File: src/rtl/ps2_host_tx.sv
// PS/2 host-to-device transmitter: sends one command byte to the device.
// Ports:
//   clock, reset                 system clock, synchronous active-high reset
//   tx_start, tx_data            request pulse and the byte to send
//   ps2_clk_in, ps2_data_in      raw (asynchronous) PS/2 pin levels
//   ps2_clk_low, ps2_data_low    open-drain enables (1 = pull the line low)
//   tx_busy, tx_done, tx_error   transfer status and completion pulses
module ps2_host_tx #(
    parameter int INHIBIT_CYCLES = 12000,
    parameter int SETUP_CYCLES   = 200,
    parameter int FILTER_LEN     = 8,
    parameter int TIMEOUT_CYCLES = 2000000
) (
    input  logic       clock,
    input  logic       reset,
    input  logic       tx_start,
    input  logic [7:0] tx_data,
    input  logic       ps2_clk_in,
    input  logic       ps2_data_in,
    output logic       ps2_clk_low,
    output logic       ps2_data_low,
    output logic       tx_busy,
    output logic       tx_done,
    output logic       tx_error
);

    localparam int DLY_MAX = (INHIBIT_CYCLES > SETUP_CYCLES) ?
                             INHIBIT_CYCLES : SETUP_CYCLES;
    localparam int DW = $clog2(DLY_MAX) + 1;
    localparam int TW = $clog2(TIMEOUT_CYCLES) + 1;
    localparam int FW = $clog2(FILTER_LEN) + 1;

    localparam logic [DW-1:0] INH_LAST = DW'(INHIBIT_CYCLES - 1);
    localparam logic [DW-1:0] SET_LAST = DW'(SETUP_CYCLES - 1);
    localparam logic [TW-1:0] TO_LAST  = TW'(TIMEOUT_CYCLES - 1);
    localparam logic [FW-1:0] FLT_LAST = FW'(FILTER_LEN - 1);

    localparam logic [2:0] S_IDLE    = 3'd0;
    localparam logic [2:0] S_INHIBIT = 3'd1;
    localparam logic [2:0] S_SETUP   = 3'd2;
    localparam logic [2:0] S_SEND    = 3'd3;
    localparam logic [2:0] S_ACK     = 3'd4;
    localparam logic [2:0] S_WAIT    = 3'd5;

    logic          clk_s1, clk_s2;
    logic          dat_s1, dat_s2;
    logic          filt_clk;
    logic [FW-1:0] fcnt;
    logic          fall;

    logic [2:0]    state;
    logic [DW-1:0] dly;
    logic [TW-1:0] to_cnt;
    logic [3:0]    bitcnt;
    logic [8:0]    shreg;
    logic          to_hit;

    // Pin synchronizers and clk glitch filter; idle bus level is high.
    always_ff @(posedge clock) begin
        if (reset) begin
            clk_s1   <= 1'b1;
            clk_s2   <= 1'b1;
            dat_s1   <= 1'b1;
            dat_s2   <= 1'b1;
            filt_clk <= 1'b1;
            fcnt     <= '0;
            fall     <= 1'b0;
        end else begin
            clk_s1 <= ps2_clk_in;
            clk_s2 <= clk_s1;
            dat_s1 <= ps2_data_in;
            dat_s2 <= dat_s1;
            fall   <= 1'b0;
            if (clk_s2 != filt_clk) begin
                if (fcnt == FLT_LAST) begin
                    filt_clk <= clk_s2;
                    fcnt     <= '0;
                    fall     <= ~clk_s2;
                end else begin
                    fcnt <= fcnt + FW'(1);
                end
            end else begin
                fcnt <= '0;
            end
        end
    end

    assign to_hit = (to_cnt == TO_LAST);

    // shreg holds {parity, data}; each fall puts shreg[0] on the line and
    // shifts in a 1, so the tenth fall releases data for the stop bit.
    always_ff @(posedge clock) begin
        if (reset) begin
            state        <= S_IDLE;
            dly          <= '0;
            to_cnt       <= '0;
            bitcnt       <= '0;
            shreg        <= '0;
            ps2_clk_low  <= 1'b0;
            ps2_data_low <= 1'b0;
            tx_busy      <= 1'b0;
            tx_done      <= 1'b0;
            tx_error     <= 1'b0;
        end else begin
            tx_done  <= 1'b0;
            tx_error <= 1'b0;
            case (state)
                S_IDLE: begin
                    // A start coinciding with the completion pulse is dropped.
                    if (tx_start && !tx_done && !tx_error) begin
                        shreg       <= {~^tx_data, tx_data};
                        tx_busy     <= 1'b1;
                        ps2_clk_low <= 1'b1;
                        dly         <= '0;
                        state       <= S_INHIBIT;
                    end
                end
                S_INHIBIT: begin
                    if (dly == INH_LAST) begin
                        dly          <= '0;
                        ps2_data_low <= 1'b1;
                        state        <= S_SETUP;
                    end else begin
                        dly <= dly + DW'(1);
                    end
                end
                S_SETUP: begin
                    if (dly == SET_LAST) begin
                        dly         <= '0;
                        ps2_clk_low <= 1'b0;
                        bitcnt      <= '0;
                        to_cnt      <= '0;
                        state       <= S_SEND;
                    end else begin
                        dly <= dly + DW'(1);
                    end
                end
                S_SEND: begin
                    if (fall) begin
                        to_cnt       <= '0;
                        ps2_data_low <= ~shreg[0];
                        shreg        <= {1'b1, shreg[8:1]};
                        if (bitcnt != 4'd10) begin
                            bitcnt <= bitcnt + 4'd1;
                        end
                        if (bitcnt == 4'd9) begin
                            state <= S_ACK;
                        end
                    end else if (to_hit) begin
                        tx_error     <= 1'b1;
                        tx_busy      <= 1'b0;
                        ps2_clk_low  <= 1'b0;
                        ps2_data_low <= 1'b0;
                        state        <= S_IDLE;
                    end else begin
                        to_cnt <= to_cnt + TW'(1);
                    end
                end
                S_ACK: begin
                    if (fall) begin
                        to_cnt <= '0;
                        if (!dat_s2) begin
                            state <= S_WAIT;
                        end else begin
                            tx_error <= 1'b1;
                            tx_busy  <= 1'b0;
                            state    <= S_IDLE;
                        end
                    end else if (to_hit) begin
                        tx_error     <= 1'b1;
                        tx_busy      <= 1'b0;
                        ps2_clk_low  <= 1'b0;
                        ps2_data_low <= 1'b0;
                        state        <= S_IDLE;
                    end else begin
                        to_cnt <= to_cnt + TW'(1);
                    end
                end
                S_WAIT: begin
                    if (filt_clk && dat_s2) begin
                        tx_done <= 1'b1;
                        tx_busy <= 1'b0;
                        state   <= S_IDLE;
                    end else if (to_hit) begin
                        tx_error     <= 1'b1;
                        tx_busy      <= 1'b0;
                        ps2_clk_low  <= 1'b0;
                        ps2_data_low <= 1'b0;
                        state        <= S_IDLE;
                    end else begin
                        to_cnt <= to_cnt + TW'(1);
                    end
                end
                default: begin
                    ps2_clk_low  <= 1'b0;
                    ps2_data_low <= 1'b0;
                    tx_busy      <= 1'b0;
                    state        <= S_IDLE;
                end
            endcase
        end
    end

endmodule

File: config.mk
export PLATFORM = ihp-sg13g2
export DESIGN_NAME = ps2_host_tx
export DESIGN_NICKNAME = d
export VERILOG_FILES = /design/src/rtl/ps2_host_tx.sv
export SDC_FILE = /design/constraint.sdc
export NUM_CORES = 1
export LEC_CHECK = 0
export BUFFER_PORTS_ARGS = -buffer_cell sg13g2_buf_2
export CORE_MARGIN = 20
export CORE_UTILIZATION = 30
export CTS_CLUSTER_DIAMETER = 80
export DETAILED_ROUTE_END_ITERATION = 6
export SYNTH_ARGS = -nofsm -noshare
export SYNTH_HDL_FRONTEND = slang
export SYNTH_SLANG_ARGS = --single-unit
File: constraint.sdc
create_clock -name clock -period 1.4 [get_ports clock]
set_input_delay 0.14 -clock clock [delete_from_list [all_inputs] [get_ports clock]]
set_output_delay 0.14 -clock clock [all_outputs]
set_load 0.005 [all_outputs]
[Yosys cells after proc, flatten, opt, wreduce, memory -nomap -nowiden]
Index checks and enable logic that the tools add are counted.
Storage, ports and cells
  register bits after elaboration: 68
  bits in latches: 0
  bits in writable memories: 0
  ROM bits: 0
  input port bits: 13
  output and inout bits: 5
  logic and storage cells: 129
  memories kept: 0
Cells by class
  add/subtract/negate cells: 4
  multipliers: 0
  div/mod/pow operators: 0
  $lt $le $gt $ge: 0
  eq/ne operators: 23
  shift-type cells: 0
  multiplexer cells: 51
  bitwise logic cells: 8
  reductions and logical operators: 26
Operators by type and width (number)
  22-bit 2-to-1 mux: 4
  22-bit case mux with 3 select lines: 1
  15-bit 2-to-1 mux: 3
  15-bit case mux with 3 select lines: 1
  3-bit 2-to-1 mux: 9
  22-bit by 1-bit adder with 22-bit output (second input constant): 1
  22-bit by 21-bit equality test with 1-bit output (second input constant): 1
  1-bit 2-to-1 mux: 21
  9-bit 2-to-1 mux: 2
  2-bit inequality test (second input constant): 9
  3-bit case mux with 6 select lines: 1
  9-bit case mux with 2 select lines: 1
  4-bit AND reduction: 4
  15-bit by 1-bit adder with 15-bit output (second input constant): 1
  15-bit by 14-bit equality test with 1-bit output (second input constant): 1
  15-bit by 8-bit equality test with 1-bit output (second input constant): 1
  1-bit case mux with 5 select lines: 3
  4-bit 2-to-1 mux: 3
  4-bit by 1-bit adder with 4-bit output (second input constant): 2
  1-bit inverter: 8
  4-bit case mux with 2 select lines: 1
  2-bit OR reduction: 4
  8-bit XNOR reduction: 1
  3-bit by 2-bit equality test with 1-bit output (second input constant): 2
  17 further kinds: 27

[Depth between registers and ports, before layout]
Gate-level depths: netlist of the first run.
  word-level depth: 5
  mapped depth: 9
  mapped depth without buffers: 6

[Least setup slack after synthesis of the first run]
No wires, ideal clock.
  kind: register to register
  from: register dly[0]
  to: register to_cnt[13]
  library setup time: 119 ps
  data arrival time: 1144 ps
  required time: 1281 ps
  setup slack: 137 ps
  cell stages (with the launch flop): 8
  path buffers: 1
  period minus slack after synthesis: 1263 ps
  path through: dfrbpq_1 > nand3_1 > nand3b_1 > o21ai_1 > nand2_2 > buf_8 > a21o_1 > a21o_1
On the way
  word-level cells in the longest chain between the ends: 3
RTL lines
  start: declaration: line 52  | logic [DW-1:0] dly;
  start signal: assignment: line 124  | dly <= dly + DW'(1);
  start signal: assignment: line 135  | dly <= dly + DW'(1);
  15-bit by 8-bit equality test with 1-bit output: line 128  | if (dly == SET_LAST) begin
  2-bit inequality test (no source line)
  3-bit AND reduction (no source line)
  end signal: assignment: line 156  | to_cnt <= to_cnt + TW'(1);
  end signal: assignment: line 176  | to_cnt <= to_cnt + TW'(1);
  end signal: assignment: line 191  | to_cnt <= to_cnt + TW'(1);
  end: declaration: line 53  | logic [TW-1:0] to_cnt;
No other way between the ends.
A chain may end at the register's enable or synchronous reset.

[Final worst setup path of the first run]
  from: register state[0]
  to: register dly[9]
On the way
  word-level cells in the longest chain between the ends: 3
  elaborated cells between the ends (all ways): 7
  classes of those cells: eq/ne: 3; mux: 1; reduce/logical: 3
RTL lines
  start: declaration: line 51  | logic [2:0] state;
  start signal: assignment: line 94  | state <= S_IDLE;
  start signal: assignment: line 115  | state <= S_INHIBIT;
  start signal: assignment: line 122  | state <= S_SETUP;
  3-bit by 2-bit equality test with 1-bit output, or another cell as far along: line 107  | case (state)
  3-bit nonzero test (no source line) / 2-bit inequality test (equally long branches)
  2-bit AND reduction (no source line)
Several ways; a longest one is shown, not always the timed one.

==> flow_metrics.env, run 1 <==
export IMPL_setup_viol=0
export IMPL_ys_ff_latch=68
export IMPL_nWellTaps=0
export IMPL_layout_common_cells="tiehi, dfrbpq_1, nor2_1, nand2_1, buf_1"
export IMPL_cts_made_buffers=17
export IMPL_power_density_mw_per_mm2=714
export IMPL_grt_overflow_total=0
export IMPL_worstPathMaxFanout=8
export IMPL_grt_setup_unrepaired="true"
export IMPL_failed_checks="max-fanout violations"
export IMPL_rr_worst_depth=7
export IMPL_vias_per_cell=5.78
export IMPL_cts_tree="built"
export IMPL_num_rows=40
export IMPL_cp_start_kind="flip-flop"
export IMPL_design_area_mm2=0.00912
export IMPL_fanout_violations=1
export IMPL_fin_nets=637
export IMPL_grt_use_metal3_pct=7.12
export IMPL_vias=3667
export IMPL_grt_pass1_wl_um=22000
export IMPL_max_slew_margin_pct=86.7
export IMPL_status="finished with violations"
export IMPL_clk_pin_slew_worst_paths_ns=0.03
export IMPL_cp_num_buf_inv=2
export IMPL_use_metal2_pct=12.9
export IMPL_use_metal4_pct=0
export IMPL_min_period_ns=1.30
export IMPL_fin_ws_ns=0.104
export IMPL_worstMarginPinSlew_ns=0.335
export IMPL_syn_area_mm2=0.00740
export IMPL_hpwl_um=10100
export IMPL_avgSynthCellArea_um2=15.0
export IMPL_clk_latency_ns=0.30
export IMPL_ys_warnings_count=1
export IMPL_drtIter0Drc=218
export IMPL_antenna_found_initial=0
export IMPL_critPathLaunch="state[0]"
export IMPL_dp_cells=593
export IMPL_yosysSeqAreaShare_pct=45.0
export IMPL_root_buffer="buf_8"
export IMPL_fin_worst_skew_ns=0.00700
export IMPL_grt_busiest_layer="Metal2"
export IMPL_finalWirelength_um=13400
export IMPL_dieArea_mm2=0.0388
export IMPL_timing_fmax_mhz=771
export IMPL_detail_route_antenna_nets=0
export IMPL_hold_violations=0
export IMPL_dpl_cell_area_mm2=0.00812
export IMPL_timing_rr_end="dly[9]"
export IMPL_die_width_um=197
export IMPL_path_cells="buf_1 > nor2b_1 > nor2b_1 > o21ai_1 > a21oi_1 > buf_1 > and2_1"
export IMPL_area_growth_pct=23.3
export IMPL_die_h_um=197
export IMPL_port_buffers=17
export IMPL_critPathKind="reg2reg"
export IMPL_start_util_pct=31.3
export IMPL_endpoint="dly[9]"
export IMPL_place_ws_ns=0.0270
export IMPL_finalMaxSlewViolations=0
export IMPL_grt_pass1_vias=3652
export IMPL_wl_per_cell_um=21.1
export IMPL_cts_sinks=68
export IMPL_endpoint_kind="flip-flop"
export IMPL_r2r_start="state[0]"
export IMPL_cts_buffer_depth=2
export IMPL_drive_above_1_share_pct=10.6
export IMPL_rrSetupSlack_ns=0.10
export IMPL_cp_arrival_ns=1.48
export IMPL_cp_required_ns=1.58
export IMPL_instances_no_fill=634
export IMPL_crit_slowest_cell="dfrbpq_1"
export IMPL_drc_errors=0
export IMPL_p_leak_nw=950
export IMPL_min_period_over_period_pct=92.6
export IMPL_synth_main_ff_cell="dfrbpq_1"
export IMPL_vdd_drop_max_mv=7.34
export IMPL_ys_types=32
export IMPL_antenna_cells=0
export IMPL_path_depth=7
export IMPL_htreeDepth=4
export IMPL_critPathTopFamily="simple AND/OR/NAND/NOR gates"
export IMPL_drv_cap=0
export IMPL_grt_start_max_net_pins=17
export IMPL_grt_usage_pct=4.83
export IMPL_io_pins=18
export IMPL_place_congestion=0.463
export IMPL_netlist_instances=494
export IMPL_core_area_mm2=0.0237
export IMPL_drtPass1Iterations=4
export IMPL_cpPeakStageDelay_ns=0.25
export IMPL_hold_path_class="in2reg"
export IMPL_layout_commonest_cell="tiehi"
export IMPL_p_total_mw=6.51
## power by group
part	internal, mW	switching, mW
logic	0.482	0.676
registers	2.83	0.0816
clock network	1.73	0.715
## flip-flops by register name, indices dropped and copies added (netlist names), 3 cells and up
name    count
bitcnt      4
state       3
shreg       9
fcnt        4
dly        15
to_cnt     22
## kinds of logic (layout without fill, tap and decap cells)
| group | count (synthesis) | in the layout | synth area share [%] |
|---|---|---|---|
| other | 1 | 68 | 0.0981 |
| AOI/OAI and AO/OA | 94 | 94 | 12.2 |
| xor gates and xnor gates | 24 | 24 | 4.71 |
| buffers and inverters | 43 | 116 | 4.86 |
| muxes | 11 | 11 | 2.70 |
| and+or+nand+nor | 253 | 253 | 30.3 |
| DFF | 68 | 68 | 45.0 |
## layer usage
layer	part of all wire [%]	wire, µm	vias up
Metal2	55	7370	1592
Metal3	41	5510	115
Metal1	-	-	1958
Metal5	0.022	3	-
Metal4	3.9	522	2
## cell usage after synthesis (9+ instances only)
| cell type | count | area (µm²) |
|---|---|---|
| nor2_1 | 58 | 421 |
| o21ai_1 | 41 | 372 |
| inv_1 | 11 | 59.9 |
| and2_1 | 17 | 154 |
| nor3_1 | 23 | 209 |
| a21oi_1 | 37 | 336 |
| nand3b_1 | 9 | 114 |
| xnor2_1 | 16 | 232 |
| dfrbpq_1 | 68 | 3330 |
| mux2_1 | 11 | 200 |
| a21o_1 | 9 | 114 |
| nor2b_1 | 12 | 109 |
| buf_1 | 18 | 131 |
| nand2b_1 | 11 | 99.8 |
| nor4_1 | 11 | 120 |
| nand3_1 | 26 | 236 |
| nand2_1 | 54 | 392 |
## worst min path at each step
stage | from | endpoint | slack, ns | cells past startpoint
after detailed placement | dat_s1 | dat_s2 | 0.28 | 1
after global routing | reset | dly[3] | 0.01 | 2
final | reset | dly[3] | 0.03 | 2
after CTS | reset | dly[3] | 0.02 | 2
after floorplan | ps2_clk_in | clk_s1 | 0.25 | 1
after global placement | dat_s1 | dat_s2 | 0.27 | 1
## per-stage QoR
stage	hold WS, ns	TNS (ns)	utilization (%)
3_5_place_dp	0.279	0	34.3
5_1_grt	0.0126	-0.0339	38.6
3_3_place_gp	0.269	0	34.3
6_report	0.0331	0	38.6
4_1_cts	0.0159	0	37.9
2_1_floorplan	0.245	0	-
## worst register-to-register path: cells and delay by family, from the launching register on
| family | cells | stage delay, ns |
|---|---|---|
| and+or+nand+nor | 3 | 0.41 |
| AOI/OAI and AO/OA | 2 | 0.27 |
| buffers and inverters | 2 | 0.26 |
| DFF | 1 | 0.25 |
## cell type report
cell class              count  area [µm²]
tie cells                  68         494
multi-input cells         382        3740
clock buffers              17         749
clock inverters            12        65.3
inverters                  11        59.9
fillers                  1509       14500
repair buffers             76         670
flip-flops and latches     68        3340
## repair_timing
action	CTS	global route
resized for setup	0	20
setup buffers	0	10
endpoints found under the setup margin	0	28
hold buffers	2	0
endpoints found under the hold margin	2	0
Note: power is estimated with default switching activity, not from simulation.
==> run 2: changes to the inputs <==
--- a/config.mk
+++ b/config.mk
@@ -6,10 +6,12 @@
 export NUM_CORES = 1
 export LEC_CHECK = 0
 export BUFFER_PORTS_ARGS = -buffer_cell sg13g2_buf_2
+export CORE_ASPECT_RATIO = 1.25
 export CORE_MARGIN = 20
 export CORE_UTILIZATION = 30
 export CTS_CLUSTER_DIAMETER = 80
 export DETAILED_ROUTE_END_ITERATION = 6
+export PLACE_DENSITY_LB_ADDON = 0.08
 export SYNTH_ARGS = -nofsm -noshare
 export SYNTH_HDL_FRONTEND = slang
 export SYNTH_SLANG_ARGS = --single-unit
==> run 2 against run 1 <==
The run still ends with max-fanout violations unresolved. Critical path depth rose by 1. Wire length rose by 11%. Design area rose by 3.7%. Non-clock buffer count rose by 25. Via count rose by 0.85%. Register-to-register slack got worse by 0.04 ns. Clock power barely moved. Clock skew rose by 0.014 ns. Critical path type unchanged. Largest power group unchanged.
==> flow_metrics.env, run 2 (same netlist as run 1, synthesis figures left out) <==
export IMPL_htreeDepth=4
export IMPL_multiInputGateArea_mm2=0.00378
export IMPL_fanout_violations=1
export IMPL_grt_setup_unrepaired="true"
export IMPL_max_slew_margin_pct=89.8
export IMPL_critPathKind="reg2reg"
export IMPL_vias=3698
export IMPL_finalWirelength_um=14800
export IMPL_cts_buffer_depth=2
export IMPL_cts_tree="built"
export IMPL_wl_per_cell_um=22.5
export IMPL_core_area_mm2=0.0238
export IMPL_drtPass1Iterations=4
export IMPL_fin_util_pct=39.7
export IMPL_cp_required_ns=1.59
export IMPL_grt_pass1_wl_um=23400
export IMPL_timing_rr_end="to_cnt[11]"
export IMPL_cts_made_buffers=17
export IMPL_num_rows=45
export IMPL_worstPathMaxFanout=7
export IMPL_grt_pass1_vias=3723
export IMPL_area_growth_pct=27.8
export IMPL_layout_commonest_cell="tiehi"
export IMPL_cts_sinks=68
export IMPL_endpoint_kind="flip-flop"
export IMPL_grt_use_metal3_pct=7.50
export IMPL_rr_worst_depth=8
export IMPL_layout_common_cells="tiehi, buf_1, dfrbpq_1, nor2_1, nand2_1"
export IMPL_p_leak_nw=938
export IMPL_grt_start_max_net_pins=17
export IMPL_min_period_over_period_pct=95.6
export IMPL_drv_cap=0
export IMPL_rrSetupSlack_ns=0.06
export IMPL_drtIter0Drc=129
export IMPL_detail_route_antenna_nets=0
export IMPL_clk_pin_slew_worst_paths_ns=0.03
export IMPL_reg_top3="to_cnt: 22 flops, dly: 15 flops, shreg: 9 flops"
export IMPL_port_buffers=17
export IMPL_clk_latency_ns=0.30
export IMPL_min_period_ns=1.34
export IMPL_cp_start_kind="flip-flop"
export IMPL_failed_checks="max-fanout violations"
export IMPL_cp_arrival_ns=1.53
export IMPL_worstMarginPinSlew_ns=0.257
export IMPL_io_pins=18
export IMPL_status="finished with violations"
export IMPL_whs_endpoint="bitcnt[2]"
export IMPL_grt_overflow_total=0
export IMPL_power_density_mw_per_mm2=710
export IMPL_setup_viol=0
export IMPL_dieArea_mm2=0.0389
export IMPL_finalMaxSlewViolations=0
export IMPL_fin_nets=662
export IMPL_use_metal4_pct=0
export IMPL_fin_worst_skew_ns=0.0205
export IMPL_r2r_start="dly[5]"
export IMPL_start_util_pct=31.0
export IMPL_n_fill_cell=1553
export IMPL_hold_violations=0
export IMPL_drive_above_1_share_pct=12.0
export IMPL_grt_usage_pct=5.32
export IMPL_register_area_mm2=0.00335
export IMPL_root_buffer="buf_8"
export IMPL_use_metal2_pct=14.8
export IMPL_antenna_found_initial=0
export IMPL_hold_path_class="in2reg"
export IMPL_vdd_drop_max_mv=9.13
export IMPL_hpwl_um=11200
export IMPL_timing_fmax_mhz=747
export IMPL_regMostFlops="to_cnt"
export IMPL_vias_per_cell=5.61
export IMPL_die_width_um=180
export IMPL_place_congestion=0.485
export IMPL_grt_busiest_layer="Metal2"
export IMPL_hold_depth=2
export IMPL_hold_ws_ns=0.0495
export IMPL_antenna_cells=0
export IMPL_die_h_um=216
export IMPL_hold_start="reset"
export IMPL_largest_register_ffs=22
export IMPL_drc_errors=0
export IMPL_nWellTaps=0
-- run 2: worst max-delay path by stage --
stage	start	end	slack [ns]	cells past startpoint
final	dly[5]	to_cnt[11]	0.06	8
after global routing	dly[12]	to_cnt[0]	-0.07	8
after CTS	dly[5]	to_cnt[13]	0.002	7
after detailed placement	dly[5]	to_cnt[11]	0.02	7
after global placement	dly[5]	to_cnt[11]	0.04	7
after floorplan	dly[0]	to_cnt[13]	0.14	7
-- run 2: worst max-delay path: stages, from the launching register on --
cell and delay, ns:
dfrbpq_2 0.19, nor4_2 0.15, nand3b_1 0.15, o21ai_1 0.19, nand2_2 0.15, buf_8 0.11
buf_8 0.08, a21o_1 0.10, a21o_1 0.10
-- run 2: final cells by class --
cell class	count	area share, %
tie	68	5.22
sequential	68	35.4
timing repair buffer	101	10.1
multi-input combinational	382	40.0
inverter	11	0.633
clock buffer	17	7.93
clock inverter	12	0.691
-- run 2: stage by stage --
step	TNS (ns)	instances	power, mW	instance area [µm²]	setup slack [ns]
6_report	0	659	6.71	9450	0.0613
5_1_grt	-0.838	659	7.06	9450	-0.0740
4_1_cts	0	641	6.63	9130	0.00233
3_5_place_dp	0	610	4.12	8290	0.0168
3_3_place_gp	0	610	4.12	8290	0.0411
2_1_floorplan	0	561	3.72	7880	0.137
-- run 2: power breakdown --
part	total, mW	switching, mW	internal [mW]
logic	1.36	0.735	0.620
clock network	2.45	0.719	1.73
registers	2.90	0.0763	2.83
total	6.71	1.53	5.18
-- run 2: metal layers --
layer   wire [µm]  share of wire [%]
Metal5          0                  0
Metal4        395                2.7
Metal3       5790                 39
Metal2       8630                 58
-- run 2: repair_timing --
| action | in CTS | in global routing |
|---|---|---|
| setup endpoints to repair | 3 | 39 |
| hold buffers | 2 | 0 |
| setup buffers | 0 | 18 |
| hold endpoints to repair | 2 | 0 |
| pin swaps | 3 | 21 |
| gates cloned | 0 | 0 |
| resized for setup | 0 | 37 |
==> run 3: changes to the inputs <==
--- a/config.mk
+++ b/config.mk
@@ -11,7 +11,9 @@
 export CORE_UTILIZATION = 30
 export CTS_CLUSTER_DIAMETER = 80
 export DETAILED_ROUTE_END_ITERATION = 6
+export GPL_TIMING_DRIVEN = 0
 export PLACE_DENSITY_LB_ADDON = 0.08
+export RECOVER_POWER = 50
 export SYNTH_ARGS = -nofsm -noshare
 export SYNTH_HDL_FRONTEND = slang
 export SYNTH_SLANG_ARGS = --single-unit
==> run 3 against run 2 <==
The flow still finishes with violations (max-fanout violations). First-iteration DRC count grew 51%. Setup slack lost 0.044 ns. Cell count grew 0.61%. Via count grew 2.5%. Clock power is essentially flat. Wire length grew 6.3%. Critical path type unchanged. Largest power group unchanged. Highest routed layer unchanged.
==> flow_metrics.env, run 3 (same netlist as run 1, synthesis figures left out) <==
export IMPL_status="finished with violations"
export IMPL_failed_checks="max-fanout violations"
export IMPL_dieArea_mm2=0.0389
export IMPL_cp_start_kind="flip-flop"
export IMPL_grt_pass1_wl_um=24000
export IMPL_fin_worst_skew_ns=0.00595
export IMPL_regMostFlops="to_cnt"
export IMPL_rr_worst_depth=8
export IMPL_die_h_um=216
export IMPL_design_area_mm2=0.00977
export IMPL_finalMaxSlewViolations=0
export IMPL_port_buffers=17
export IMPL_instances_no_fill=663
export IMPL_p_leak_nw=924
export IMPL_htreeDepth=4
export IMPL_grt_pass1_vias=3718
export IMPL_setup_viol=0
export IMPL_area_growth_pct=32.1
export IMPL_detail_route_antenna_nets=0
export IMPL_vdd_drop_max_mv=12.0
export IMPL_fin_util_pct=41.0
export IMPL_cts_buffer_depth=2
export IMPL_cp_required_ns=1.57
export IMPL_clk_latency_ns=0.29
export IMPL_dpl_cell_area_mm2=0.00818
export IMPL_drc_errors=0
export IMPL_cts_sinks=68
export IMPL_dp_cells=598
export IMPL_grt_setup_unrepaired="true"
export IMPL_hold_depth=3
export IMPL_io_pins=18
export IMPL_clk_pin_slew_worst_paths_ns=0.03
export IMPL_tns_ns=0
export IMPL_nWellTaps=0
export IMPL_cts_tree="built"
export IMPL_min_period_over_period_pct=98.8
export IMPL_root_buffer="buf_8"
export IMPL_core_area_mm2=0.0238
export IMPL_multiInputGateArea_mm2=0.00384
export IMPL_vias_per_cell=5.71
export IMPL_grt_start_max_net_pins=17
export IMPL_place_congestion=0.481
export IMPL_worstPathMaxFanout=7
export IMPL_drtIter0Drc=195
export IMPL_layout_commonest_cell="tiehi"
export IMPL_cts_made_buffers=17
export IMPL_fin_nets=666
export IMPL_vias=3789
export IMPL_cp_arrival_ns=1.55
export IMPL_min_period_ns=1.38
export IMPL_drv_cap=0
export IMPL_worstMarginPinSlew_ns=0.246
export IMPL_largest_register_ffs=22
export IMPL_antenna_found_initial=0
export IMPL_hold_violations=0
export IMPL_max_slew_margin_pct=90.2
export IMPL_n_fill_cell=1554
export IMPL_drive_above_1_share_pct=15.8
export IMPL_antenna_cells=0
export IMPL_reg_top3="to_cnt: 22 flops, dly: 15 flops, shreg: 9 flops"
export IMPL_hpwl_um=11800
export IMPL_power_density_mw_per_mm2=708
export IMPL_num_rows=45
export IMPL_start_util_pct=31.0
export IMPL_grt_overflow_total=0
export IMPL_drtPass1Iterations=5
export IMPL_finalWirelength_um=15800
export IMPL_timing_fmax_mhz=723
export IMPL_endpoint_kind="flip-flop"
export IMPL_critPathKind="reg2reg"
export IMPL_hold_path_class="in2reg"
export IMPL_layout_common_cells="tiehi, buf_1, dfrbpq_1, nor2_1, nand2_1"
export IMPL_wl_per_cell_um=23.8
export IMPL_fanout_violations=1
export IMPL_register_area_mm2=0.00336
export IMPL_grt_usage_pct=5.52
export IMPL_die_width_um=180
==> run 3: worst paths after layout <==
check	start	end	slack, ns
worst min-delay path	reset	dly[13]	0.12
worst min register to register	clk_s1	clk_s2	0.28
worst max-delay path	to_cnt[0]	tx_busy	0.02
worst max register to register	to_cnt[0]	tx_busy	0.02
==> run 3: cell type report <==
class,instances,area share (%)
Multi-Input combinational cell,382,39.4
Sequential cell,68,34.4
Timing Repair Buffer,78,9.25
Clock buffer,17,7.67
Tie cell,68,5.05
Buffer,27,3.03
Clock inverter,12,0.669
Inverter,11,0.613
==> run 3: power by group <==
part	switching, mW	internal [mW]
clock	0.717	1.73
sequential	0.0666	2.83
combinational	0.824	0.745
==> run 3: layer usage <==
metal / wire [µm] / global-route usage [%] / part of all wire (%) / vias up
Metal1: - / - / - / 2019
Metal2: 8910 / 15.2 / 57 / 1683
Metal3: 6290 / 7.86 / 40 / 87
Metal4: 547 / 0 / 3.5 / 0
Metal5: 0 / 0 / 0 / -
==> run 3: what timing repair did <==
action | in CTS | in global routing
gates resized for setup | 49 | 41
hold buffers | 2 | 0
hold endpoints to repair | 2 | 0
setup buffers | 21 | 20
cloned | 0 | 0
endpoints found under the setup margin | 53 | 48
pin swaps | 14 | 26
==> run 3: metrics by stage <==
| step | hold WS [ns] | power [mW] | worst slack (ns) |
|---|---|---|---|
| global route | 0.123 | 7.25 | -0.0523 |
| detailed placement | 0.274 | 4.11 | -0.510 |
| floorplan | 0.245 | 3.72 | 0.137 |
| CTS | 0.129 | 6.79 | 0.00111 |
| global placement | 0.270 | 4.05 | -0.270 |
| finish | 0.117 | 6.91 | 0.0169 |
==> run 3: critical path: stages (launching register included) <==
cell      delay (ns)
dfrbpq_2        0.20
and3_1          0.14
buf_8           0.09
and4_1          0.17
nand4_1         0.17
buf_4           0.14
buf_16          0.08
a221oi_1        0.19
nor3_1          0.08
